[src/rtl/led7seg_pkg.sv]
// Shared types and helpers for the 4-digit 7-segment scan controller.
package led7seg_pkg;

   localparam int         NUM_DIGITS = 4;
   localparam logic [3:0] AN_OFF     = 4'b1111;

   typedef enum logic {
      ST_BLANK = 1'b0,
      ST_ON    = 1'b1
   } scan_state_t;

   // Leading-zero suppression never darkens digit 0, so a value of zero still shows "0".
   function automatic logic digit_dark(input logic [1:0]  idx,
                                       input logic [15:0] val,
                                       input logic [3:0]  mask,
                                       input logic        lz_en);
      logic upper_zero;
      upper_zero = 1'b1;
      for (int j = 0; j < NUM_DIGITS; j++) begin
         if (j >= int'(idx) && val[4*j +: 4] != 4'h0) upper_zero = 1'b0;
      end
      return mask[idx] || (lz_en && idx != 2'd0 && upper_zero);
   endfunction

   function automatic logic [3:0] an_select(input logic [1:0] idx);
      return ~(4'b0001 << idx);
   endfunction

endpackage

[src/rtl/led7seg_scan_tick_gen.sv]
// Digit slot counter: wraps every REFRESH_DIV cycles and strobes the blank/slot boundaries.
module scan_tick_gen #(
   parameter int REFRESH_DIV = 100000,
   parameter int BLANK_CYC   = 1000
) (
   input  logic i_clk,
   input  logic i_rst_n,
   output logic o_blank_end,
   output logic o_slot_end,
   output logic o_slot_pre_end
);

   localparam int CW = $clog2(REFRESH_DIV);

   logic [CW-1:0] r_div_cnt;

   always_ff @(posedge i_clk or negedge i_rst_n) begin
      if (!i_rst_n) begin
         r_div_cnt <= '0;
      end else if (o_slot_end) begin
         r_div_cnt <= '0;
      end else begin
         r_div_cnt <= r_div_cnt + CW'(1);
      end
   end

   assign o_blank_end    = (r_div_cnt == CW'(BLANK_CYC - 1));
   assign o_slot_end     = (r_div_cnt == CW'(REFRESH_DIV - 1));
   // One cycle early, so a registered frame_done lines up with the boundary cycle.
   assign o_slot_pre_end = (r_div_cnt == CW'(REFRESH_DIV - 2));

endmodule

[src/rtl/led7seg_scan_ctrl.sv]
// Time-multiplexed 4-digit scan with per-slot blanking and frame-aligned double buffering.
// state | meaning:  ST_BLANK | all anodes off, slot dead time   ST_ON | current digit lit
module led7seg_scan_ctrl
   import led7seg_pkg::*;
#(
   parameter int REFRESH_DIV = 100000,
   parameter int BLANK_CYC   = 1000
) (
   input  logic        i_clk,
   input  logic        i_rst_n,
   input  logic [15:0] i_digits_in,
   input  logic        i_load,
   input  logic [3:0]  i_blank_mask,
   input  logic        i_lz_en,
   output logic [3:0]  o_num,
   output logic [3:0]  o_sel_an,
   output logic        o_upd_pend,
   output logic        o_frame_done
);

   scan_state_t r_state, w_state_nxt;
   logic [1:0]  r_idx, w_idx_nxt;
   logic [15:0] r_active, w_active_nxt;
   logic [15:0] r_pending;
   logic        r_upd_pend;
   logic [3:0]  r_num;
   logic [3:0]  r_sel_an;
   logic        r_frame_done;
   logic        w_blank_end, w_slot_end, w_slot_pre_end;
   logic        w_frame_end;

   scan_tick_gen #(
      .REFRESH_DIV (REFRESH_DIV),
      .BLANK_CYC   (BLANK_CYC)
   ) u_tick (
      .i_clk          (i_clk),
      .i_rst_n        (i_rst_n),
      .o_blank_end    (w_blank_end),
      .o_slot_end     (w_slot_end),
      .o_slot_pre_end (w_slot_pre_end)
   );

   always_comb begin
      w_state_nxt  = r_state;
      w_idx_nxt    = r_idx;
      w_active_nxt = r_active;
      case (r_state)
         ST_BLANK: if (w_blank_end) w_state_nxt = ST_ON;
         ST_ON: begin
            if (w_slot_end) begin
               w_state_nxt = ST_BLANK;
               w_idx_nxt   = r_idx + 2'd1;
            end
         end
         default: w_state_nxt = ST_BLANK;
      endcase
      w_frame_end = (r_state == ST_ON) && (r_idx == 2'd3) && w_slot_end;
      // A load on the boundary cycle bypasses the pending register.
      if (w_frame_end) begin
         if (i_load)          w_active_nxt = i_digits_in;
         else if (r_upd_pend) w_active_nxt = r_pending;
      end
   end

   always_ff @(posedge i_clk or negedge i_rst_n) begin
      if (!i_rst_n) begin
         r_state      <= ST_BLANK;
         r_idx        <= 2'd0;
         r_active     <= 16'h0000;
         r_pending    <= 16'h0000;
         r_upd_pend   <= 1'b0;
         r_num        <= 4'h0;
         r_sel_an     <= AN_OFF;
         r_frame_done <= 1'b0;
      end else begin
         r_state  <= w_state_nxt;
         r_idx    <= w_idx_nxt;
         r_active <= w_active_nxt;
         if (i_load) r_pending <= i_digits_in;
         if (w_frame_end)  r_upd_pend <= 1'b0;
         else if (i_load)  r_upd_pend <= 1'b1;
         // Outputs are built from next-state values so they move on the same edge as state/idx.
         r_num    <= w_active_nxt[{w_idx_nxt, 2'b00} +: 4];
         r_sel_an <= (w_state_nxt == ST_ON &&
                      !digit_dark(w_idx_nxt, w_active_nxt, i_blank_mask, i_lz_en))
                     ? an_select(w_idx_nxt) : AN_OFF;
         r_frame_done <= w_slot_pre_end && (r_idx == 2'd3);
      end
   end

   assign o_num        = r_num;
   assign o_sel_an     = r_sel_an;
   assign o_upd_pend   = r_upd_pend;
   assign o_frame_done = r_frame_done;

endmodule

[config.mk]
export PLATFORM = ihp-sg13g2
export DESIGN_NAME = led7seg_scan_ctrl
export DESIGN_NICKNAME = d
export VERILOG_FILES = /design/src/rtl/led7seg_pkg.sv /design/src/rtl/led7seg_scan_tick_gen.sv /design/src/rtl/led7seg_scan_ctrl.sv
export SDC_FILE = /design/constraint.sdc
export NUM_CORES = 1
export LEC_CHECK = 0
export ABC_AREA = 1
export BUFFER_PORTS_ARGS = -buffer_cell sg13g2_buf_4
export CAP_MARGIN = 15
export CORE_MARGIN = 22
export CORE_UTILIZATION = 60
export DETAILED_ROUTE_END_ITERATION = 10
export GPL_ROUTABILITY_DRIVEN = 0
export PLACE_DENSITY = 0.94
export SLEW_MARGIN = 5
export SYNTH_ARGS = -nofsm -noshare
export SYNTH_HDL_FRONTEND = slang
export SYNTH_SLANG_ARGS = --single-unit
export TNS_END_PERCENT = 100
[constraint.sdc]
create_clock -name i_clk -period 3.11 [get_ports i_clk]
set_clock_uncertainty 0.1 [all_clocks]
set_input_delay 0.7775 -clock i_clk [delete_from_list [all_inputs] [get_ports i_clk]]
set_output_delay 0.7775 -clock i_clk [all_outputs]
set_load 0.03 [all_outputs]
==> run_results.csv, run 1 <==
group,metric,value,unit
routing,dr_wl_metal3,3369,um
cells_and_area,design_area,6198,um2
cells_and_area,finalNonFillerCells,377,
logic_synthesis,ys_seq_area_share,57.45,%
worst_setup_path,cp_data_required_time,3220,ps
floorplanning,dieWidth,137.9,um
logic_synthesis,yosysWarnings,1,
routing,wl,9559,um
worst_setup_path,start_kind,"input port",
logic_synthesis,synth-seq-cells,62,
timing,drv_fanout,1,
logic_synthesis,syn_area,5287,um2
min_path,hold_depth,1,
worst_setup_path,r2r_slack,1040,ps
min_path,hold_path_class,"flop to flop",
grt,grt-ovfl-total,0,
routing,wl_metal2,5487,um
routing,route.detailed.drc,0,
floorplanning,coreArea,8491,um2
logic_synthesis,syn_inst,315,
worst_setup_path,critPathKind,"input port to flop",
cells_and_area,drive_above_1_share,19.89,%
grt,grt_pass1_vias,2289,
logic_synthesis,syn_nets,339,
placed_design,post-place-cells,358,
routing,dr.first_iter.drc_count,192,
floorplanning,initial_core_util,62.26,%
routing,drtAntennaViolNets,0,
floorplanning,dieArea,19010,um2
run_status,violations,"fanout limit",
timing,hold_viol_final,0,
timing,finalSetupTns,0,ps
min_path,hold_end,"u_tick.r_div_cnt[3]",
min_path,worstHoldStart,"u_tick.r_div_cnt[3]",
placed_design,dp_hpwl,6941,um
power,p_total,0.001754,W
grt,antenna_found_initial,0,
cts,post-cts-setup-buffers,0,
timing,setup_slack,916.4,ps
cells_and_area,final_cell_mix,"nand2_1, dfrbpq_1, inv_1",
worst_setup_path,arrival,2300,ps
timing,max_slew_margin,88.82,%
placed_design,place_ws,711.2,ps
floorplanning,tap_cells,0,
timing,period_needed,2194,ps
worst_setup_path,cp-end-kind,"flop",
cts,ctsResizeCount,0,
cts,clk_latency,330,ps
timing,tightest_slew,280.3,ps
run_status,outcome,"finished with violations",
cts,hold_buffers,0,
timing,rsz0062_at_grt,"no",
timing,setup_viol,0,
job,maxCapViolations,0,
placed_design,dpl_cell_area,5795,um2
timing,fmax,455.9,MHz
floorplanning,rows,24,
routing,wl_metal4,702,um
logic_synthesis,avgSynthCellArea,16.78,um2
routing,via_per_inst,6.236,
cts,clkSlewWorstSetupHoldPaths,30,ps
routing,first_pass_iters,4,
power,max-vdd-ir-drop,0.001934,V
timing,post-route-period-util,70.53,%
worst_setup_path,critPathMaxFanout,8,
timing,report.final.slew_viol_count,0,
grt,grt.total_usage,7.308,%
cells_and_area,nets,401,
routing,post_drt_wl_per_cell,25.36,um
worst_setup_path,r2r_end,"o_sel_an[1]",
logic_synthesis,ys.flop_type,"dfrbpq_1",
floorplanning,die_h,137.9,um
cts,clock_tree.root_cell,"buf_4",
grt,grt_max_degree,17,
cells_and_area,final_common_cell,"nand2_1",
cts,cts.sinks,62,
cts,cts.htree.levels,4,
power,power_density,283.0,nW/um2
placed_design,io_buffers,33,
power,p_leak,190.5,nW
floorplanning,pin_count,34,
routing,via_count,2351,
cells_and_area,diodes,0,
worst_setup_path,reg2regPathDepth,15,
worst_setup_path,r2r-start,"u_tick.r_div_cnt[4]",
logic_synthesis,synth.distinct_cells,26,
cts,cts_buffer_depth,2,
grt,grt_pass1_wl,15310,um
cts,cts_made_buffers,17,
cells_and_area,area_growth,17.23,%
cts,tritoncts,"built",
## worst max path at each step
stage | start | endpoint | slack (ps) | depth (start not counted)
final | i_load | o_sel_an[1] | 920 | 14
after global routing | i_load | o_sel_an[2] | 790 | 14
after CTS | i_load | o_sel_an[1] | 930 | 14
after detailed placement | i_load | o_sel_an[1] | 710 | 14
after global placement | i_load | o_sel_an[3] | 810 | 14
after floorplan | i_load | o_sel_an[3] | 1150 | 13
## cells in the mapped netlist (7+ instances only)
cell	number	area, um2
a21oi_1	11	99.79
inv_1	41	223.2
nor3_1	12	108.9
nor2_1	23	166.9
nand3_1	21	190.5
nand2_1	65	471.7
dfrbpq_1	62	3037
xnor2_1	7	101.6
mux2_1	10	181.4
nand2_2	9	97.98
## sequential cells by signal, summed over array words and instances (netlist names)
register and cells:
o_upd_pend 1, o_num 4, o_frame_done 1, r_idx 2
r_pending 16, o_sel_an 4, u_tick.r_div_cnt 17, r_active 16
r_state 1
## per-stage QoR
step                utilization, %  hold WS (ps)
floorplan                        -         167.9
global placement             68.25         180.3
detailed placement           68.25         193.6
CTS                          72.99         201.1
global route                 72.99         218.5
finish                       72.99         196.5
## power by group
part,switching (W),internal [W]
logic,0.0000252,0.0000259
clock network,0.000223,0.000388
registers,0.00000317,0.00109
## critical path, cell delays in order
cell,delay (ps)
buf_4,80
inv_2,70
nand2b_1,140
nand4_1,140
buf_1,150
buf_1,200
buf_1,190
nor2_1,70
a21oi_1,140
nand2_1,80
nor2_1,60
nand2_1,80
nor2b_2,80
nor3_1,40
## logic make-up (layout without fill, tap and decap cells)
| kind of cell | after synthesis | after routing | synth area share, % |
|---|---|---|---|
| compound gates | 21 | 21 | 3.738 |
| xor+xnor | 10 | 10 | 2.745 |
| buf+inv | 51 | 113 | 6.417 |
| flops | 62 | 62 | 57.45 |
| mux | 10 | 10 | 3.432 |
| simple gates | 161 | 161 | 26.22 |
## routing by layer
layer | up-vias | GRT usage, % | part of all wire, %
Metal2 | 1064 | 21.22 | 57
Metal5 | - | 0 | 0
Metal4 | 0 | 0.5111 | 7.3
Metal1 | 1182 | - | -
Metal3 | 105 | 9.152 | 35
## final cells by class
class	count	area (um2)
Sequential cell	62	3037
Clock buffer	17	391.9
Timing Repair Buffer	49	595.1
Multi-Input combinational cell	202	1911
Clock inverter	2	10.89
Inverter	45	252.2
Fill cell	350	2293
(Power assumes the default switching activity.)
==> run 2: changes to the inputs <==
--- a/config.mk
+++ b/config.mk
@@ -9,10 +9,10 @@
 export BUFFER_PORTS_ARGS = -buffer_cell sg13g2_buf_4
 export CAP_MARGIN = 15
 export CORE_MARGIN = 22
-export CORE_UTILIZATION = 60
+export CORE_UTILIZATION = 52
 export DETAILED_ROUTE_END_ITERATION = 10
 export GPL_ROUTABILITY_DRIVEN = 0
-export PLACE_DENSITY = 0.94
+export PLACE_DENSITY = 0.87
 export SLEW_MARGIN = 5
 export SYNTH_ARGS = -nofsm -noshare
 export SYNTH_HDL_FRONTEND = slang
==> constraint.sdc (replaced) <==
create_clock -name i_clk -period 1.9 [get_ports i_clk]
set_clock_uncertainty 0.1 [all_clocks]
set_input_delay 0.475 -clock i_clk [delete_from_list [all_inputs] [get_ports i_clk]]
set_output_delay 0.475 -clock i_clk [all_outputs]
set_load 0.03 [all_outputs]
==> run 2 against run 1 <==
Against the previous run: the flow still finishes with violations (fanout limit); combinational power is 72% higher; clock power up 62%; power increased by 63%; largest power group unchanged.
==> run_results.csv, run 2 (same netlist as run 1, synthesis figures left out) <==
group,metric,value,unit
grt,use_metal2,18.22,%
cts,clkSlewWorstSetupHoldPaths,30,ps
timing,rsz0062_at_grt,"no",
timing,report.final.slew_viol_count,0,
timing,drv_fanout,1,
grt,metal3_usage,8.678,%
timing,setup_viol,0,
placed_design,dp_hpwl,6960,um
worst_setup_path,start_kind,"flop",
worst_setup_path,cp_slowest_cell,"dfrbpq_1",
grt,metal4_usage,0.08758,%
cells_and_area,regMostFlops,"u_tick.r_div_cnt",
cells_and_area,drive_above_1_share,20.78,%
floorplanning,initial_core_util,53.63,%
cells_and_area,diodes,0,
timing,tightest_slew,249.8,ps
routing,first_pass_iters,4,
grt,grt.total_usage,6.437,%
power,max-vdd-ir-drop,0.006490,V
grt,antenna_found_initial,0,
worst_setup_path,critPathMaxFanout,7,
floorplanning,dieArea,20980,um2
worst_setup_path,r2r_end,"o_sel_an[2]",
cells_and_area,area_growth,18.53,%
worst_setup_path,r2r_slack,180,ps
timing,fmax,580.3,MHz
floorplanning,tap_cells,0,
min_path,hold_path_class,"flop to flop",
routing,post_drt_wl_per_cell,23.83,um
grt,grt_pass1_vias,2355,
worst_setup_path,slowest_delay,220,ps
grt,grt_pass1_wl,15160,um
floorplanning,pin_count,34,
grt,top_usage_layer,"Metal2",
cts,clock_tree.root_cell,"buf_4",
cells_and_area,finalNonFillerCells,385,
timing,hold_viol_final,0,
routing,via_count,2310,
routing,dr.first_iter.drc_count,211,
worst_setup_path,reg2regPathDepth,15,
worst_setup_path,cp_data_required_time,2020,ps
routing,wl,9173,um
cells_and_area,top_regs,"u_tick.r_div_cnt: 17 flops, r_active: 16 flops, r_pending: 16 flops",
worst_setup_path,r2r-start,"u_tick.r_div_cnt[1]",
worst_setup_path,cp-end-kind,"flop",
placed_design,post-place-cells,365,
worst_setup_path,crit_top_cell,"nand2_1",
floorplanning,die_h,144.8,um
timing,post-route-period-util,90.70,%
timing,max_slew_margin,90.04,%
cells_and_area,final_cell_mix,"nand2_1, dfrbpq_1, inv_1",
grt,grt_max_degree,17,
grt,grt-ovfl-total,0,
worst_setup_path,critPathLaunch,"u_tick.r_div_cnt[1]",
job,maxCapViolations,0,
cts,clk_latency,330,ps
cells_and_area,nets,409,
routing,drtAntennaViolNets,0,
run_status,violations,"fanout limit",
cells_and_area,largest_reg_flops,17,
worst_setup_path,endpoint,"o_sel_an[2]",
cts,cts.htree.levels,4,
power,power_density,457.4,nW/um2
cells_and_area,final_common_cell,"nand2_1",
placed_design,io_buffers,33,
timing,period_needed,1723,ps
worst_setup_path,critPathKind,"flop to flop",
floorplanning,rows,26,
routing,via_per_inst,6.000,
floorplanning,dieWidth,144.8,um
cts,cts_buffer_depth,2,
floorplanning,coreArea,9859,um2
run_status,outcome,"finished with violations",
routing,route.detailed.drc,0,
cts,tritoncts,"built",
timing,finalSetupTns,0,ps
power,p_leak,268.8,nW
worst_setup_path,crit_chain,"nand2_2 -> nor2_2 -> inv_2 -> nor2_2 -> nand4_1 -> buf_1 -> buf_2 -> nand2_1 -> nand2_1 -> nor2b_1 -> nand2_1 -> nor2_1 -> nand2_1 -> nor2b_2 -> nor3_1",
cts,cts.sinks,62,
worst_setup_path,arrival,1840,ps
cts,cts_made_buffers,17,
[run 2: what timing repair did]
item,in CTS,in global routing
hold endpoints to repair,0,0
gates resized for setup,0,1
setup buffers,0,1
endpoints found under the setup margin,0,3
hold buffers,0,0
[run 2: cell type report]
type	count	area [um2]
Sequential cell	62	3037
Timing Repair Buffer	57	660.4
Clock inverter	2	10.89
Fill cell	469	3593
Clock buffer	17	391.9
Inverter	45	252.2
Multi-Input combinational cell	202	1914
[run 2: worst max-delay path: cells and delay by family, from the launching register on]
kind,cells,cell delay (ps)
flops,1,220
buf+inv,3,340
simple gates,12,960
[run 2: worst min path at each step]
stage | start | endpoint | slack, ps | depth (start not counted)
after floorplan | u_tick.r_div_cnt[0] | u_tick.r_div_cnt[1] | 170 | 1
after global placement | u_tick.r_div_cnt[0] | u_tick.r_div_cnt[1] | 180 | 1
after detailed placement | u_tick.r_div_cnt[0] | u_tick.r_div_cnt[0] | 190 | 1
after CTS | u_tick.r_div_cnt[0] | u_tick.r_div_cnt[0] | 200 | 1
after global routing | u_tick.r_div_cnt[0] | u_tick.r_div_cnt[0] | 210 | 1
final | u_tick.r_div_cnt[0] | u_tick.r_div_cnt[0] | 190 | 1
[run 2: metrics by stage]
stage / util [%] / setup slack, ps / hold slack (ps) / power (W) / instance area, um2
floorplan: - / 240.1 / 167.9 / 0.001834 / 5287
global placement: 59.37 / 124.0 / 177.3 / 0.001885 / 5853
detailed placement: 59.37 / 70.36 / 190.7 / 0.001890 / 5853
CTS: 63.45 / 161.2 / 199.5 / 0.002885 / 6256
global route: 63.56 / 22.88 / 212.4 / 0.002945 / 6267
finish: 63.56 / 176.7 / 193.0 / 0.002866 / 6267
[run 2: where the power goes]
part / internal (W) / switching [W]
Combinational: 0.0000442 / 0.0000436
Clock: 0.000636 / 0.000354
Sequential: 0.00178 / 0.00000570
[run 2: per-layer routing]
metal / wire length [um] / up-vias
Metal5: 0 / -
Metal4: 314 / 0
Metal3: 3544 / 70
Metal2: 5314 / 1040
Metal1: - / 1200
==> run 3: changes to the inputs <==
--- a/config.mk
+++ b/config.mk
@@ -8,8 +8,10 @@
 export ABC_AREA = 1
 export BUFFER_PORTS_ARGS = -buffer_cell sg13g2_buf_4
 export CAP_MARGIN = 15
+export CORE_ASPECT_RATIO = 0.8
 export CORE_MARGIN = 22
 export CORE_UTILIZATION = 52
+export CTS_CLUSTER_SIZE = 6
 export DETAILED_ROUTE_END_ITERATION = 10
 export GPL_ROUTABILITY_DRIVEN = 0
 export PLACE_DENSITY = 0.87
==> run 3 against run 2 <==
Against the previous run: the run still ends with fanout limit unresolved; combinational power is 2% lower; core utilization is 0.86 points higher; clock-buffer cell count stayed put; routed wire length is 1.1% lower; sequential cell count stayed put; non-clock buffer count is 3 higher; setup slack worse by 29 ps; sequential share of layout area is 0.18 points lower; cell area is 0.38% higher; first-iteration DRC count is 22% lower; critical path type unchanged; critical endpoint is now o_sel_an[3].
==> run_results.csv, run 3 (same netlist as run 1, synthesis figures left out) <==
group,metric,value,unit
run_status,outcome,"finished with violations",
run_status,violations,"fanout limit",
cts,cts.sinks,62,
cts,cts_buffer_depth,2,
floorplanning,dieArea,21030,um2
routing,routed.top_layer,"Metal4",
timing,period_needed,1753,ps
floorplanning,coreArea,9765,um2
grt,antenna_found_initial,0,
timing,drv_fanout,1,
cts,tritoncts,"built",
cells_and_area,largest_reg_flops,17,
worst_setup_path,r2r_end,"o_sel_an[3]",
cells_and_area,design_area,6291,um2
timing,finalSetupTns,0,ps
job,maxCapViolations,0,
worst_setup_path,start_kind,"flop",
timing,tightest_slew,246.2,ps
cells_and_area,diodes,0,
grt,grt_pass1_vias,2382,
min_path,worstHoldStart,"u_tick.r_div_cnt[0]",
cts,cts_made_buffers,17,
routing,route.detailed.drc,0,
cells_and_area,area_growth,18.98,%
timing,post-route-period-util,92.24,%
floorplanning,dieWidth,156.7,um
cts,clock_tree.root_cell,"buf_4",
cells_and_area,drive_above_1_share,20.36,%
worst_setup_path,crit_top_cell,"nand2_1",
floorplanning,pin_count,34,
timing,max_slew_margin,90.18,%
worst_setup_path,cp-end-kind,"flop",
grt,grt.total_usage,6.215,%
routing,via_per_inst,5.894,
timing,rsz0062_at_grt,"no",
cells_and_area,final_common_cell,"nand2_1",
cts,clk_latency,330,ps
cells_and_area,regMostFlops,"u_tick.r_div_cnt",
worst_setup_path,critPathLaunch,"u_tick.r_div_cnt[4]",
cells_and_area,fill_cells,477,
placed_design,post-place-cells,366,
routing,wl_metal4,377,um
routing,first_pass_iters,4,
worst_setup_path,arrival,1860,ps
cts,clkSlewWorstSetupHoldPaths,30,ps
floorplanning,tap_cells,0,
worst_setup_path,endpoint,"o_sel_an[3]",
power,p_leak,256.9,nW
power,clock_power_share,34.6,%
worst_setup_path,r2r_slack,150,ps
placed_design,dpl_cell_area,5862,um2
worst_setup_path,critPathMaxFanout,6,
min_path,hold_path_class,"flop to flop",
cells_and_area,nets,412,
worst_setup_path,cp_data_required_time,2010,ps
routing,via_count,2287,
routing,post_drt_wl_per_cell,23.39,um
cts,cts.htree.levels,4,
floorplanning,initial_core_util,54.14,%
worst_setup_path,r2r-start,"u_tick.r_div_cnt[4]",
timing,hold_viol_final,0,
power,p_int,0.002463,W
worst_setup_path,critPathKind,"flop to flop",
power,pwr-share-seq,62.4,%
power,switching_power,0.0004020,W
cts,hold_buffers,0,
cells_and_area,finalNonFillerCells,388,
power,max-vdd-ir-drop,0.006489,V
grt,grt-ovfl-total,0,
timing,setup_viol,0,
timing,report.final.slew_viol_count,0,
floorplanning,rows,23,
routing,drtAntennaViolNets,0,
cells_and_area,top_regs,"u_tick.r_div_cnt: 17 flops, r_active: 16 flops, r_pending: 16 flops",
worst_setup_path,cp_slowest_cell,"dfrbpq_1",
routing,dr_wl_metal3,4394,um
power,comb_power_share,3.0,%
placed_design,io_buffers,33,
worst_setup_path,reg2regPathDepth,14,
floorplanning,die_h,134.2,um
cells_and_area,final_cell_mix,"nand2_1, dfrbpq_1, inv_1",
worst_setup_path,slowest_delay,230,ps
power,swShare,14.03,%
placed_design,dp_hpwl,7131,um
worst_setup_path,crit_chain,"inv_2 -> nor2_1 -> nand3_1 -> nor2_2 -> nand4_1 -> buf_2 -> buf_1 -> nand2_1 -> nand2_1 -> nor2_1 -> nand2_1 -> nand2_1 -> nor2b_2 -> nor3_1",
power,power_density,455.4,nW/um2
routing,wl_metal2,4302,um
routing,dr.first_iter.drc_count,164,
timing,fmax,570.6,MHz
grt,grt_max_degree,17,
routing,wl,9075,um
grt,grt_pass1_wl,14450,um
power,p_total,0.002865,W
-- run 3: how the worst min path moves through the flow --
stage,endpoint,slack [ps],depth (start not counted)
after floorplan,u_tick.r_div_cnt[1],170,1
after global placement,u_tick.r_div_cnt[1],180,1
after detailed placement,u_tick.r_div_cnt[1],180,1
after CTS,u_tick.r_div_cnt[1],190,1
after global routing,u_tick.r_div_cnt[6],210,1
final,u_tick.r_div_cnt[1],190,1
-- run 3: final cells by class --
cell class | instances | area [um2] | area share [%]
Timing Repair Buffer | 60 | 687.7 | 10.93
Clock inverter | 2 | 10.89 | 0.1731
Sequential cell | 62 | 3037 | 48.28
Multi-Input combinational cell | 202 | 1911 | 30.37
Clock buffer | 17 | 391.9 | 6.230
Inverter | 45 | 252.2 | 4.009
-- run 3: power groups by stage --
stage | combinational (W) | clock [W] | sequential, W
CTS | 0.0000880 | 0.00101 | 0.00179
global route | 0.0000946 | 0.00106 | 0.00179
finish | 0.0000861 | 0.000991 | 0.00179
global placement | 0.0000851 | 0 | 0.00180
detailed placement | 0.0000864 | 0 | 0.00180
floorplan | 0.0000310 | 0 | 0.00180
-- run 3: metrics by stage --
| step | hold slack [ps] | utilization (%) | setup WS [ps] |
|---|---|---|---|
| after global routing | 208.9 | 64.42 | 10.57 |
| after detailed placement | 183.2 | 60.03 | 112.3 |
| final | 187.5 | 64.42 | 147.4 |
| after floorplan | 167.9 | - | 240.1 |
| after CTS | 190.2 | 64.16 | 88.92 |
| after global placement | 176.2 | 60.03 | 209.3 |
-- run 3: worst max-delay path, delay by kind of cell, from the launching register on --
| kind | cells | cell delay, ps |
|---|---|---|
| buffers and inverters | 3 | 330 |
| and+or+nand+nor | 11 | 980 |
| DFF | 1 | 230 |
-- run 3: routing by layer --
layer   track usage, %  vias up
Metal3           10.61       68
Metal1               -     1199
Metal4               0        0
Metal2           14.71     1020
Metal5               0        -
-- run 3: repair_timing --
action	4_1_cts	5_1_grt
setup endpoints to repair	0	3
setup buffers	0	3
resized for setup	0	2
